<file path="src/rtl/exe_muldiv_unit.sv">
// Iterative RV32M multiply/divide unit: one radix-2 step per cycle, fixed
// 33-cycle latency from acceptance to a single registered write-back pulse.
module exe_muldiv_unit (
  input  logic        clk_i,
  input  logic        rsn_i,
  input  logic        dec_valid_i,
  input  logic [2:0]  dec_funct3_i,
  input  logic [31:0] dec_rs1_data_i,
  input  logic [31:0] dec_rs2_data_i,
  input  logic [4:0]  dec_write_addr_i,
  input  logic [31:0] dec_instruction_i,
  input  logic [31:0] dec_pc_i,
  input  logic        flush_i,
  output logic        busy_o,
  output logic [31:0] exe_int_write_data_o,
  output logic [4:0]  exe_write_addr_o,
  output logic        exe_int_write_enable_o,
  output logic [31:0] exe_instruction_o,
  output logic [31:0] exe_pc_o
);

  localparam int XLEN    = 32;
  localparam int LATENCY = 33;  // E0 accept, E1..E32 steps, E33 write-back
  localparam int STEPS   = LATENCY - 1;

  typedef enum logic [1:0] {IDLE, CALC, DONE} state_t;

  typedef struct packed {
    logic [2:0]      funct3;
    logic [XLEN-1:0] rs1;
    logic [XLEN-1:0] rs2;
    logic [4:0]      addr;
    logic [31:0]     instr;
    logic [31:0]     pc;
  } req_t;

  state_t            state_q, state_d;
  logic [4:0]        cnt_q;
  req_t              req_q;
  logic [2*XLEN-1:0] acc_q;     // mul: {product hi, multiplier/lo}; div: {rem, quotient}
  logic [XLEN-1:0]   mb_q;      // multiplicand or divisor magnitude
  logic              neg_q;     // product / quotient sign
  logic              neg_rem_q; // remainder sign (dividend sign)

  logic accept;
  assign accept = (state_q == IDLE) && dec_valid_i && !flush_i;
  assign busy_o = (state_q != IDLE);

  always_comb begin
    state_d = state_q;
    case (state_q)
      IDLE:    if (accept) state_d = CALC;
      CALC:    if (flush_i) state_d = IDLE;
               else if (cnt_q == 5'(STEPS - 1)) state_d = DONE;
      DONE:    state_d = IDLE;
      default: state_d = IDLE;
    endcase
  end

  // Operand conditioning at acceptance
  logic            in_div, a_signed, b_signed, sa, sb;
  logic [XLEN-1:0] mag_a, mag_b;

  always_comb begin
    in_div   = dec_funct3_i[2];
    a_signed = in_div ? !dec_funct3_i[0] : (dec_funct3_i[1:0] != 2'b11);
    b_signed = in_div ? !dec_funct3_i[0] : !dec_funct3_i[1];
    sa       = a_signed && dec_rs1_data_i[XLEN-1];
    sb       = b_signed && dec_rs2_data_i[XLEN-1];
    mag_a    = sa ? (~dec_rs1_data_i + 1'b1) : dec_rs1_data_i;
    mag_b    = sb ? (~dec_rs2_data_i + 1'b1) : dec_rs2_data_i;
  end

  // One iteration of shift-add multiply or restoring divide
  logic              is_div;
  logic [XLEN:0]     mul_sum;
  logic [XLEN:0]     div_sh;
  logic [XLEN+1:0]   div_diff;
  logic [2*XLEN-1:0] acc_step;

  always_comb begin
    is_div   = req_q.funct3[2];
    mul_sum  = {1'b0, acc_q[2*XLEN-1:XLEN]} + (acc_q[0] ? {1'b0, mb_q} : '0);
    div_sh   = {acc_q[2*XLEN-1:XLEN], acc_q[XLEN-1]};
    div_diff = {1'b0, div_sh} - {2'b00, mb_q};
    if (!is_div)
      acc_step = {mul_sum, acc_q[XLEN-1:1]};
    else if (!div_diff[XLEN+1])
      acc_step = {div_diff[XLEN-1:0], acc_q[XLEN-2:0], 1'b1};
    else
      acc_step = {div_sh[XLEN-1:0], acc_q[XLEN-2:0], 1'b0};
  end

  // Sign fix-up and architectural special cases
  logic [2*XLEN-1:0] prod;
  logic [XLEN-1:0]   quot, rem, result;
  logic              div0, ovf;

  always_comb begin
    prod = neg_q ? (~acc_q + 1'b1) : acc_q;
    quot = neg_q ? (~acc_q[XLEN-1:0] + 1'b1) : acc_q[XLEN-1:0];
    rem  = neg_rem_q ? (~acc_q[2*XLEN-1:XLEN] + 1'b1) : acc_q[2*XLEN-1:XLEN];
    div0 = (req_q.rs2 == '0);
    ovf  = !req_q.funct3[0] && (req_q.rs1 == {1'b1, {(XLEN-1){1'b0}}}) &&
           (req_q.rs2 == '1);
    case (req_q.funct3)
      3'b000:         result = prod[XLEN-1:0];
      3'b001, 3'b010,
      3'b011:         result = prod[2*XLEN-1:XLEN];
      3'b100, 3'b101: result = div0 ? '1 : (ovf ? req_q.rs1 : quot);
      default:        result = div0 ? req_q.rs1 : (ovf ? '0 : rem);
    endcase
  end

  always_ff @(posedge clk_i or negedge rsn_i) begin
    if (!rsn_i) begin
      state_q   <= IDLE;
      cnt_q     <= '0;
      req_q     <= '0;
      acc_q     <= '0;
      mb_q      <= '0;
      neg_q     <= 1'b0;
      neg_rem_q <= 1'b0;
    end else begin
      state_q <= state_d;
      if (accept) begin
        req_q     <= '{funct3: dec_funct3_i, rs1: dec_rs1_data_i, rs2: dec_rs2_data_i,
                       addr: dec_write_addr_i, instr: dec_instruction_i, pc: dec_pc_i};
        cnt_q     <= '0;
        acc_q     <= {{XLEN{1'b0}}, mag_a};
        mb_q      <= mag_b;
        neg_q     <= sa ^ sb;
        neg_rem_q <= sa;
      end else if (state_q == CALC && !flush_i) begin
        cnt_q <= cnt_q + 5'd1;
        acc_q <= acc_step;
      end
    end
  end

  // Output registers hold between pulses; only the enable self-clears
  always_ff @(posedge clk_i or negedge rsn_i) begin
    if (!rsn_i) begin
      exe_int_write_data_o   <= '0;
      exe_write_addr_o       <= '0;
      exe_int_write_enable_o <= 1'b0;
      exe_instruction_o      <= '0;
      exe_pc_o               <= '0;
    end else begin
      exe_int_write_enable_o <= 1'b0;
      if (state_q == DONE && !flush_i) begin
        exe_int_write_data_o   <= result;
        exe_write_addr_o       <= req_q.addr;
        exe_int_write_enable_o <= (req_q.addr != 5'd0);
        exe_instruction_o      <= req_q.instr;
        exe_pc_o               <= req_q.pc;
      end
    end
  end

endmodule
</file>
<file path="config.mk">
export PLATFORM = asap7
export DESIGN_NAME = exe_muldiv_unit
export DESIGN_NICKNAME = d
export VERILOG_FILES = /design/src/rtl/exe_muldiv_unit.sv
export SDC_FILE = /design/constraint.sdc
export NUM_CORES = 1
export LEC_CHECK = 0
export ABC_AREA = 1
export BUFFER_PORTS_ARGS = -buffer_cell BUFx2_ASAP7_75t_R
export CAP_MARGIN = 20
export CORE_MARGIN = 1
export CORE_UTILIZATION = 30
export CORNER = TC
export DETAILED_ROUTE_END_ITERATION = 10
export SYNTH_ARGS = -nofsm -noshare
export SYNTH_HDL_FRONTEND = slang
export SYNTH_SLANG_ARGS = --single-unit
</file>
<file path="constraint.sdc">
# times in ps, capacitances in fF
create_clock -name clk_i -period 1100 [get_ports clk_i]
set_input_delay 0 -clock clk_i [delete_from_list [all_inputs] [get_ports clk_i]]
set_output_delay 0 -clock clk_i [all_outputs]
set_load 2 [all_outputs]
</file>
# Word level (Yosys, flattened, before mapping)
# Cells that the tools add are included.
[totals]
input_bits = 140
word_cells = 89
regBits = 343
[classes]
reduce_logical = 21
bitwise = 6
muxes = 24
addsub = 8
eq_ne = 13
[ops]
columns = ["op", "n"]
rows = [
  ["$mux W64", 5],
  ["$mux W32", 9],
  ["$add A32 B1 Y32 const B", 4],
  ["$not A32 Y32", 4],
  ["$pmux W32 S3", 1],
  ["$add A64 B1 Y64 const B", 1],
  ["$eq A32 B32 Y1 const B", 2],
  ["$not A64 Y64", 1],
  ["$sub A33 B32 Y34", 1],
  ["$add A32 B32 Y33", 1],
  ["$logic_not A32 Y1", 1],
  ["$mux W5", 2],
  ["$logic_and A1 B1 Y1", 8],
  ["$eq A3 B2 Y1 const B", 2],
  ["$eq A3 B3 Y1 const B", 2],
  ["$mux W2", 3],
  ["$add A5 B1 Y5 const B", 1],
  ["$eq A5 B5 Y1 const B", 1],
  ["$reduce_bool A5 Y1", 1],
  ["$logic_not A1 Y1", 4],
  ["$ne A2 B2 Y1 const B", 2],
  ["$pmux W2 S2", 1],
  ["$reduce_bool A2 Y1", 2],
  ["$eq A3 B1 Y1 const B", 1],
  ["10 further kinds", 12],
]

# Logic depth before layout (Yosys ltp)
# Gate-level depths: netlist of the first run.
[logic_depth]
word_depth = 6
depth_mapped = 16
depth_no_buf = 14

# Worst setup path after synthesis of the first run
# OpenSTA, ideal clock, no wires.
[synth_path]
kind = "reg2reg"
start = "register acc_q[32]"
end = "register acc_q[63]"
arrival_time_ps = 388.9
synth_period_minus_slack_ps = 413.9
setup_slack_ps = 686.1
stages_incl_launch_ff = 14
n_path_buf = 1
setup_ps = 25.0
t_required_ps = 1075.0
path_cell_list = "DFFASRHQNx1 > BUFx3 > INVx1 > NAND2x1 > FAx1 > INVx1 > OAI21x1 > NAND2x1 > NAND2x1 > NAND2x1 > NAND2x1 > AND3x1 > OAI21x1 > OAI21x1"
[synth_via]
elab_chain_len = 5
elab_cells_between_ends = 6
[synth_rtl]
columns = ["item", "line", "text"]
rows = [
  ["start, declared", "40", "logic [2*XLEN-1:0] acc_q;"],
  ["start signal, assigned", "130", "acc_q <= {{XLEN{1'b0}}, mag_a};"],
  ["start signal, assigned", "136", "acc_q <= acc_step;"],
  ["$sub A33 B32 Y34", "85", "div_diff = {1'b0, div_sh} - {2'b00, mb_q};"],
  ["$mux W64", "88", "else if (!div_diff[XLEN+1])"],
  ["$mux W64 *", "86", "if (!is_div)"],
  ["$mux W64 *", "134", "end else if (state_q == CALC && !flush_i) begin"],
  ["$mux W64 *", "126", "if (accept) begin"],
]
# Mark *: on every way between the ends. The rest lies on a longest branch, timed or not. The select of a mux whose other input is x is not followed.
# A chain may end at the register's enable or synchronous reset.

# Worst setup path in the final report of the first run
[layout_path]
start = "register state_q[0]"
end = "register mb_q[31]"
[layout_via]
elab_chain_len = 3
[layout_rtl]
columns = ["item", "line", "text"]
rows = [
  ["start, declared", "37", "state_t state_q, state_d;"],
  ["start signal, assigned", "125", "state_q <= state_d;"],
  ["$logic_not A2 Y1", "46", "assign accept = (state_q == IDLE) && dec_valid_i && !flush_i;"],
  ["$logic_and A1 B1 Y1 (2 in a row)", "46", ""],
  ["end signal, assigned", "131", "mb_q <= mag_b;"],
  ["end, declared", "41", "logic [XLEN-1:0] mb_q;"],
]
# No other way between the ends.

==> results.sh, run 1 <==
export IMPL_port_buffers=242
export IMPL_intPower_mw=1.131
export IMPL_dieArea_um2=1581
export IMPL_seq_power_share=0.241
export IMPL_clkPwrFrac=0.141
export IMPL_post_route_util=0.3734
export IMPL_fin_setup_tns_ps=0
export IMPL_cts_root_buf="BUFx8"
export IMPL_peakVddDrop_uv=1957
export IMPL_netlist_top_cells_area="DFFASRHQNx1 (30%), NOR2x1 (9.2%), NAND2x1 (7.9%)"
export IMPL_vias_per_cell=7.121
export IMPL_die_y_um=39.76
export IMPL_synth_distinct_cells=43
export IMPL_dp_hpwl_um=10130
export IMPL_arrival_ps=672
export IMPL_clk_path_buf_depth=3
export IMPL_ant_nets=0
export IMPL_finalCritPeriodShare=0.5397
export IMPL_post_route_cells_drive_above_1_share=0.3412
export IMPL_cts_buffers=23
export IMPL_synth_seq_cells=342
export IMPL_async_flop_share=1.000
export IMPL_slew_headroom=0.001017
export IMPL_synth_cells=3547
export IMPL_crit_type="reg -> reg"
export IMPL_place_inst=4313
export IMPL_stdcell_count=5161
export IMPL_final_setup_viol_count=0
export IMPL_dpl_cell_area_um2=458.6
export IMPL_busiest_layer="M2"
export IMPL_final_hold_viol_count=0
export IMPL_clock_sinks=342
export IMPL_m2_usage=0.2411
export IMPL_p_switching_mw=1.099
export IMPL_status="complete, no violations"
export IMPL_fin_area_um2=528.2
export IMPL_endpoint_kind="flip-flop"
export IMPL_die_x_um=39.76
export IMPL_ys_seq_area_frac=0.3030
export IMPL_rsz0062_at_grt="false"
export IMPL_regToRegSetupSlack_ps=506
export IMPL_layout_nets=4938
export IMPL_synth_area_um2=427.8
export IMPL_swShare=0.4928
export IMPL_start_util=0.3024
export IMPL_grt_ovfl_total=0
export IMPL_hp_class="in -> async"
export IMPL_cts_hold_buf=804
export IMPL_fin_skew_ps=11.01
export IMPL_drt_pass1_iter_count=4
export IMPL_num_vias=36750
export IMPL_dpl_worst_slack_ps=566.5
export IMPL_wl_um=13580
export IMPL_pin_count=243
export IMPL_syn_to_final_growth_pct=23.46
export IMPL_grt_max_degree=148
export IMPL_worst_path_max_fanout=91
export IMPL_yosys_area_top_type_share=0.3030
export IMPL_startpoint_type="flip-flop"
export IMPL_worst_pin_slew_ps=319.7
export IMPL_timing_fmax_mhz=1684
export IMPL_grt_use_m3=0.2029
export IMPL_core_area_um2=1415
export IMPL_syn_area_per_cell_um2=0.1206
export IMPL_wire_per_inst_um=2.632
export IMPL_insertedDiodeCount=0
export IMPL_m4_usage=0.02683
export IMPL_yosys_area_top_type="DFFASRHQNx1"
export IMPL_drv_slew=0
export IMPL_crit_required_ps=1178
export IMPL_maxCapViolCount=0
export IMPL_post_cts_setup_buffers=0
export IMPL_htree_levels=1
export IMPL_insertion_delay_ps=103
export IMPL_p_leak_nw=388.5
export IMPL_setup_ws_ps=506.3
export IMPL_grt_use_total=0.09997
export IMPL_drc_errors=0
export IMPL_drt_iter0_drc=627
export IMPL_grt_pass1_wl_um=19670
export IMPL_p_per_area_nw_per_um2=4224
export IMPL_place_gp_congestion=0.6293
export IMPL_core_rowCount=139
export IMPL_grt_pass1_vias=32530
export IMPL_combPwrFrac=0.618
export IMPL_clk_pin_slew_ps=17
export IMPL_ys_warn_count=1
export IMPL_layout_min_cycle_time_ps=593.7
export IMPL_ys_flop_type="DFFASRHQNx1"
export IMPL_cts_tree="done"
-- final timing paths --
check / cells past startpoint / endpoint / startpoint
max in group asynchronous: 7 / acc_q[54] / rsn_i
max reg2reg: 10 / mb_q[31] / state_q[0]
max: 10 / mb_q[31] / state_q[0]
min in group clk_i: 5 / state_q[1] / flush_i
min: 6 / req_q[134] / rsn_i
min reg2reg: 1 / exe_int_write_data_o[13] / exe_int_write_data_o[13]
-- flip-flops by register name (all words and copies together) (netlist names) --
name and flops:
exe_int_write_enable_o 1, neg_q 1, state_q 2, exe_int_write_data_o 32, is_div 1, neg_rem_q 1, acc_q 64, exe_write_addr_o 5
mb_q 31, req_q 135, exe_instruction_o 32, exe_pc_o 32, cnt_q 5
-- metrics by stage --
step,total power [mW],hold WS (ps)
6_report,2.231,1.775
5_1_grt,2.302,0.5736
4_1_cts,2.214,0.1869
3_5_place_dp,1.825,25.03
3_3_place_gp,1.822,24.73
2_1_floorplan,1.645,-21.16
-- critical path: stages (launching register included) --
cell,delay (ps)
DFFASRHQNx1,66
AND2x2,28
AND3x1,97
BUFx3,86
BUFx6f,55
AND2x2,51
BUFx2,27
INVx1,11
BUFx2,20
OAI21x1,11
BUFx2,20
-- cell families (layout without fill, tap and decap cells) --
group,after synthesis,count (layout),share of synthesized area
other cells,1,342,0.0001022
compound gates,1062,1062,0.2666
buf+inv,653,1578,0.08234
simple gates,1317,1317,0.2833
xor+xnor,168,168,0.06305
flops,342,342,0.3030
fa+ha+maj,4,4,0.001568
-- layer usage --
metal	up-vias	wire, um
M6	0	0
M2	20420	5128
M7	-	0
M1	13680	-
M4	238	1551
M5	0	376
M3	2416	6526
-- cell usage after synthesis, types with 17 or more instances --
library cell	instances
NOR3x1	19
NAND2x1	387
AO21x1	347
AND3x1	103
NAND3x1	34
XOR2x2	139
OA21x2	120
XNOR2x2	27
BUFx2	152
INVx1	446
INVx2	17
OR3x1	30
OAI22x1	19
OAI21x1	257
BUFx3	29
NOR2x1	451
AND2x2	181
DFFASRHQNx1	342
AND4x1	65
AOI21x1	260
AOI22x1	22
-- cell type report --
cell class / instances / area (um2)
multi-input cells: 2551 / 262.9
flip-flops and latches: 342 / 129.6
inverters: 464 / 20.66
tie cells: 342 / 14.96
well taps: 348 / 10.15
repair buffers: 1072 / 79.90
fillers: 6817 / 886.4
clock buffers: 28 / 7.669
clock inverters: 14 / 2.289
-- power by group through the flow --
stage          clock (mW)  sequential, mW  combinational, mW
4_1_cts             0.319           0.534               1.36
3_3_place_gp            0           0.540               1.28
5_1_grt             0.330           0.542               1.43
3_5_place_dp            0           0.541               1.28
6_report            0.315           0.537               1.38
2_1_floorplan           0           0.453               1.19
-- cells in the final DEF (no fill, tap or decap), types with 3 or more instances in the layout --
cell type and instances:
AND2x2 181, AND3x1 103, AND4x1 65, AND5x1 8
AO21x1 347, AO32x1 12, AOI211x1 11, AOI21x1 260
AOI22x1 22, BUFx10 4, BUFx16f 20, BUFx2 1046
BUFx3 18, BUFx6f 4, BUFx8 6, DFFASRHQNx1 342
INVx1 442, INVx2 19, INVx3 5, INVx5 3
INVx6 5, NAND2x1 387, NAND2x2 6, NAND3x1 34
NOR2x1 451, NOR2x2 5, NOR3x1 19, OA211x2 10
OA21x2 120, OAI21x1 257, OAI22x1 19, OR2x2 12
OR3x1 30, OR4x1 13, TIEHIx1 342, XNOR2x2 27
XOR2x2 139
Power figures use the tool's default switching activity.
==> run 2: changes to the inputs <==
- clock period: 1100 -> 480 ps (I/O delays scaled with it)
==> run 2 against run 1 <==
Compared with the run above: the run now ends with max-slew violations unresolved; clock power grew 140%; die area unchanged; sequential power is 110% higher; routed wire length rose by 2.2%; critical endpoint is now req_q[61]; clock skew rose by 1.8 ps; highest routed layer unchanged.
==> results.sh, run 2 (synthesis gave the netlist of run 1 again) <==
export IMPL_p_per_area_nw_per_um2=9769
export IMPL_post_route_cells_drive_above_1_share=0.3535
export IMPL_p_leak_nw=403.7
export IMPL_die_y_um=39.76
export IMPL_largest_reg_flops=135
export IMPL_r2r_cells=7
export IMPL_finalCritPeriodShare=0.9613
export IMPL_layout_nets=5030
export IMPL_top_regs="req_q: 135 flops, acc_q: 64 flops"
export IMPL_core_area_um2=1415
export IMPL_clk_path_buf_depth=3
export IMPL_status="finished, violations left"
export IMPL_grt_use_total=0.1028
export IMPL_cts_root_buf="BUFx8"
export IMPL_port_buffers=242
export IMPL_fin_setup_tns_ps=0
export IMPL_timing_fmax_mhz=2167
export IMPL_grt_max_degree=128
export IMPL_final_cell_mix="BUFx2 (1051), NOR2x1 (451), INVx1 (442), NAND2x1 (387), AO21x1 (347)"
export IMPL_drt_iter0_drc=687
export IMPL_stdcell_count=5253
export IMPL_crit_cells=7
export IMPL_final_setup_viol_count=0
export IMPL_grt_pass1_vias=33430
export IMPL_dp_hpwl_um=10520
export IMPL_fillCellCount=6835
export IMPL_regMostFlops="req_q"
export IMPL_max_stage_delay_ps=68
export IMPL_cts_tree="done"
export IMPL_startpoint_type="flip-flop"
export IMPL_final_common_cell="BUFx2"
export IMPL_vias_per_cell=7.148
export IMPL_layout_min_cycle_time_ps=461.4
export IMPL_drt_pass1_iter_count=4
export IMPL_crit_buf_inv=3
export IMPL_syn_to_final_growth_pct=25.70
export IMPL_endpoint_kind="flip-flop"
export IMPL_final_hold_viol_count=0
export IMPL_hp_class="in -> async"
export IMPL_arrival_ps=550
export IMPL_worst_pin_slew_ps=332.9
export IMPL_worst_path_max_fanout=102
export IMPL_clock_sinks=342
export IMPL_slew_headroom=-0.04038
export IMPL_maxCapViolCount=0
export IMPL_drc_errors=0
export IMPL_htree_levels=1
export IMPL_multi_input_area_um2=262.9
export IMPL_clk_pin_slew_ps=18
export IMPL_rsz0062_at_grt="false"
export IMPL_grt_pass1_wl_um=20190
export IMPL_seq_area_um2=129.6
export IMPL_peakVddDrop_uv=5226
export IMPL_fin_skew_ps=12.76
export IMPL_drv_slew=38
export IMPL_insertion_delay_ps=103
export IMPL_grt_ovfl_total=0
export IMPL_cts_buffers=23
export IMPL_pin_count=243
export IMPL_post_cts_setup_buffers=0
export IMPL_dieArea_um2=1581
export IMPL_num_vias=37550
export IMPL_core_rowCount=139
export IMPL_insertedDiodeCount=0
export IMPL_path_cells="AND2x2 > AND3x1 > BUFx4f > BUFx10 > NOR2x1 > AO21x1 > BUFx2"
export IMPL_place_gp_congestion=0.6323
export IMPL_violations="max-slew violations"
export IMPL_crit_type="reg -> reg"
export IMPL_die_x_um=39.76
export IMPL_wl_um=13880
export IMPL_start_util=0.3024
export IMPL_wire_per_inst_um=2.642
export IMPL_ant_nets=0
export IMPL_critPathTopFamily="simple AND/OR/NAND/NOR gates"
export IMPL_place_inst=4400
export IMPL_crit_required_ps=568
export IMPL_slowest_stage="DFFASRHQNx1"
export IMPL_post_route_util=0.3802
run 2: changes by cell type in the layout (fill, tap and decap cells not counted), sizes merged:
cell     change
BUF         +98
INV          -5
CKINVDC      -1
run 2: worst paths after layout:
check	slack, ps	startpoint	to
worst min-delay path	4	rsn_i	exe_pc_o[23]
worst max register to register	19	state_q[0]	req_q[61]
min in group clk_i	7	dec_rs1_data_i[23]	req_q[124]
worst min register to register	58	req_q[61]	exe_instruction_o[29]
worst max-delay path	19	state_q[0]	req_q[61]
max in group asynchronous	256	rsn_i	exe_int_write_data_o[14]
run 2: worst register-to-register path, delay by kind of cell, from the launching register on:
kind	cells	stage delay, ps
buffers and inverters	3	130
AOI/OAI and AO/OA	1	29
DFF	1	68
and+or+nand+nor	3	220
run 2: report_power, final:
group          switching [mW]  leakage, nW  total [mW]  internal, mW
registers               0.246         57.7        1.14         0.894
logic                    1.94          331        3.36          1.42
clock network           0.354         15.3       0.755         0.401
total                    2.54          404        5.25          2.71
run 2: area by class of cell:
type                    count  area share
multi-input cells        2551      0.4889
inverters                 464     0.03842
well taps                 348     0.01887
clock buffers              34     0.01648
flip-flops and latches    342      0.2411
tie cells                 342     0.02782
clock inverters             8    0.002711
repair buffers           1164      0.1657
run 2: metrics by stage:
stage	power (mW)	cell area [um2]	setup WS, ps	hold WS (ps)
2_1_floorplan	3.769	442.7	66.09	-21.16
3_3_place_gp	4.279	467.4	46.80	24.65
3_5_place_dp	4.290	467.4	47.99	24.90
4_1_cts	5.218	536.9	48.88	0.02801
5_1_grt	5.422	537.8	10.32	0.04428
6_report	5.253	537.8	18.56	4.128
run 2: layer usage:
layer | global-route usage | up-vias | wire [um]
M1 | - | 13860 | -
M2 | 0.2517 | 20910 | 5144
M3 | 0.2051 | 2565 | 6577
M4 | 0.02985 | 218 | 1824
M5 | 0.01429 | 0 | 334
M6 | 0 | 0 | 0
M7 | 0 | - | 0
run 2: repair_timing:
action | in CTS | in global routing
endpoints found under the setup margin | 0 | 1
hold buffers | 809 | 0
hold endpoints to repair | 407 | 0
==> run 3: changes to the inputs <==
- SETUP_SLACK_MARGIN: default -> 40.0
==> run 3 against run 2 <==
Compared with the run above: die area is the same; utilization grew 0.13 points; cell area grew 0.33%; critical path depth grew 6; sequential share of layout area shrank 0.079 points; the run now ends clean; total power grew 0.51%; count of clock-buffer cells in the layout is the same; clock skew shrank 0.47 ps; non-clock buffer count grew 11; first-iteration DRC count shrank 9.2%; global-route usage is the same.
==> results.sh, run 3 (synthesis gave the netlist of run 1 again) <==
export IMPL_status="complete, no violations"
export IMPL_cts_buffers=23
export IMPL_wire_per_inst_um=2.638
export IMPL_p_leak_nw=406.6
export IMPL_cts_root_buf="BUFx8"
export IMPL_grt_max_degree=128
export IMPL_dp_hpwl_um=10520
export IMPL_place_gp_congestion=0.6323
export IMPL_clock_sinks=342
export IMPL_grt_use_m3=0.2051
export IMPL_peakVddDrop_uv=5239
export IMPL_final_hold_viol_count=0
export IMPL_arrival_ps=517
export IMPL_path_cells="BUFx10 > NOR2x1 > XOR2x2 > AND2x2 > NAND2x1 > NOR2x1 > NAND2x1 > INVx1 > OAI21x1 > NAND3x1 > AOI21x1 > NOR2x1 > OAI21x1"
export IMPL_setup_ws_ps=40.33
export IMPL_largest_reg_flops=135
export IMPL_drc_errors=0
export IMPL_clk_path_buf_depth=3
export IMPL_worst_path_max_fanout=44
export IMPL_port_buffers=242
export IMPL_die_x_um=39.76
export IMPL_final_common_cell="BUFx2"
export IMPL_ant_nets=0
export IMPL_grt_pass1_vias=33430
export IMPL_reg2reg_to="acc_q[61]"
export IMPL_endpoint_kind="flip-flop"
export IMPL_timing_fmax_mhz=2274
export IMPL_grt_ovfl_total=0
export IMPL_drt_iter0_drc=624
export IMPL_grt_pass1_wl_um=20190
export IMPL_vias_per_cell=7.153
export IMPL_layout_min_cycle_time_ps=439.7
export IMPL_regToRegSetupSlack_ps=40
export IMPL_crit_type="reg -> reg"
export IMPL_final_cell_mix="BUFx2 (1051), INVx1 (441), NOR2x1 (441), NAND2x1 (387), AO21x1 (347)"
export IMPL_regMostFlops="req_q"
export IMPL_dpl_worst_slack_ps=47.99
export IMPL_clk_pin_slew_ps=16
export IMPL_insertion_delay_ps=103
export IMPL_num_vias=37650
export IMPL_r2r_cells=13
export IMPL_maxCapViolCount=0
export IMPL_insertedDiodeCount=0
export IMPL_finalCritPeriodShare=0.9160
export IMPL_core_area_um2=1415
export IMPL_wl_um=13890
export IMPL_htree_levels=1
export IMPL_r2r_start="acc_q[0]"
export IMPL_final_setup_viol_count=0
export IMPL_syn_to_final_growth_pct=26.12
export IMPL_rsz0062_at_grt="true"
export IMPL_top_regs="req_q: 135 flops, acc_q: 64 flops"
export IMPL_hp_class="in -> async"
export IMPL_drv_slew=0
export IMPL_fin_setup_tns_ps=0
export IMPL_busiest_layer="M2"
export IMPL_pin_count=243
export IMPL_layout_nets=5041
export IMPL_post_route_cells_drive_above_1_share=0.3574
export IMPL_crit_required_ps=557
export IMPL_m2_usage=0.2517
export IMPL_slew_headroom=0.02534
export IMPL_worst_pin_slew_ps=311.9
export IMPL_grt_use_total=0.1028
export IMPL_die_y_um=39.76
export IMPL_max_stage_delay_ps=63
export IMPL_startpoint_type="flip-flop"
export IMPL_p_per_area_nw_per_um2=9786
export IMPL_cts_tree="done"
export IMPL_drt_pass1_iter_count=5
export IMPL_dieArea_um2=1581
export IMPL_start_util=0.3024
export IMPL_m4_usage=0.02985
export IMPL_core_rowCount=139
export IMPL_fin_skew_ps=12.30
export IMPL_cpMostUsedCell="NOR2x1"
export IMPL_slowest_stage="DFFASRHQNx1"
==> run 3: changes by cell type in the layout (fill, tap and decap cells not counted), moves of 2 or more <==
| cell | delta |
|---|---|
| BUFx6f | +2 |
| BUFx3 | +9 |
| NOR2x1 | -10 |
| NOR2x2 | +10 |
==> run 3: stage by stage <==
stage          total power [mW]  hold slack, ps    util  instances  instance area, um2
3_5_place_dp              4.290           24.90  0.3305       4400               467.4
5_1_grt                   5.450         0.04428  0.3814       5264               539.5
2_1_floorplan             3.769          -21.16       -       3888               442.7
4_1_cts                   5.218         0.02801  0.3795       5251               536.9
6_report                  5.280           3.953  0.3814       5264               539.5
3_3_place_gp              4.279           24.65  0.3305       4400               467.4
==> run 3: metal layers <==
metal  routed length (um)  share of wire
M2                   5155           0.37
M3                   6587           0.47
M4                   1801           0.13
M5                    333          0.024
M6                     10        0.00072
M7                      0              0
==> run 3: cell type report <==
cell class	instances	area, um2
multi-input combinational	2551	263.5
clock inverter	8	1.458
timing repair buffer	1175	90.29
inverter	464	20.67
tap	348	10.15
clock buffer	34	8.865
fill	6828	875.0
tie	342	14.96
sequential	342	129.6
==> run 3: critical path: cells and delay by family (launching register included) <==
kind	cells	cell delay, ps
simple gates	7	174
flops	1	63
buf+inv	2	49
xor+xnor	1	46
compound gates	3	40
==> run 3: power by group <==
group	switching [mW]	leakage (nW)	internal (mW)
clock network	0.353	15.3	0.401
registers	0.237	57.7	0.894
logic	1.96	334	1.43
total	2.55	407	2.73
==> run 3: timing repair <==
item                       CTS  global route
hold endpoints to repair   407             0
setup endpoints to repair    0            48
hold buffers               809             0
setup buffers                0            11
==> run 3: worst max-delay path by stage <==
| stage | from | to | slack, ps | cells after the start |
|---|---|---|---|---|
| global placement | acc_q[0] | acc_q[63] | 47 | 13 |
| floorplan | acc_q[32] | acc_q[63] | 66 | 13 |
| finish | acc_q[0] | acc_q[61] | 40 | 13 |
| detailed placement | acc_q[0] | acc_q[63] | 48 | 13 |
| global route | acc_q[0] | acc_q[61] | 38 | 13 |
| CTS | acc_q[0] | acc_q[53] | 49 | 14 |
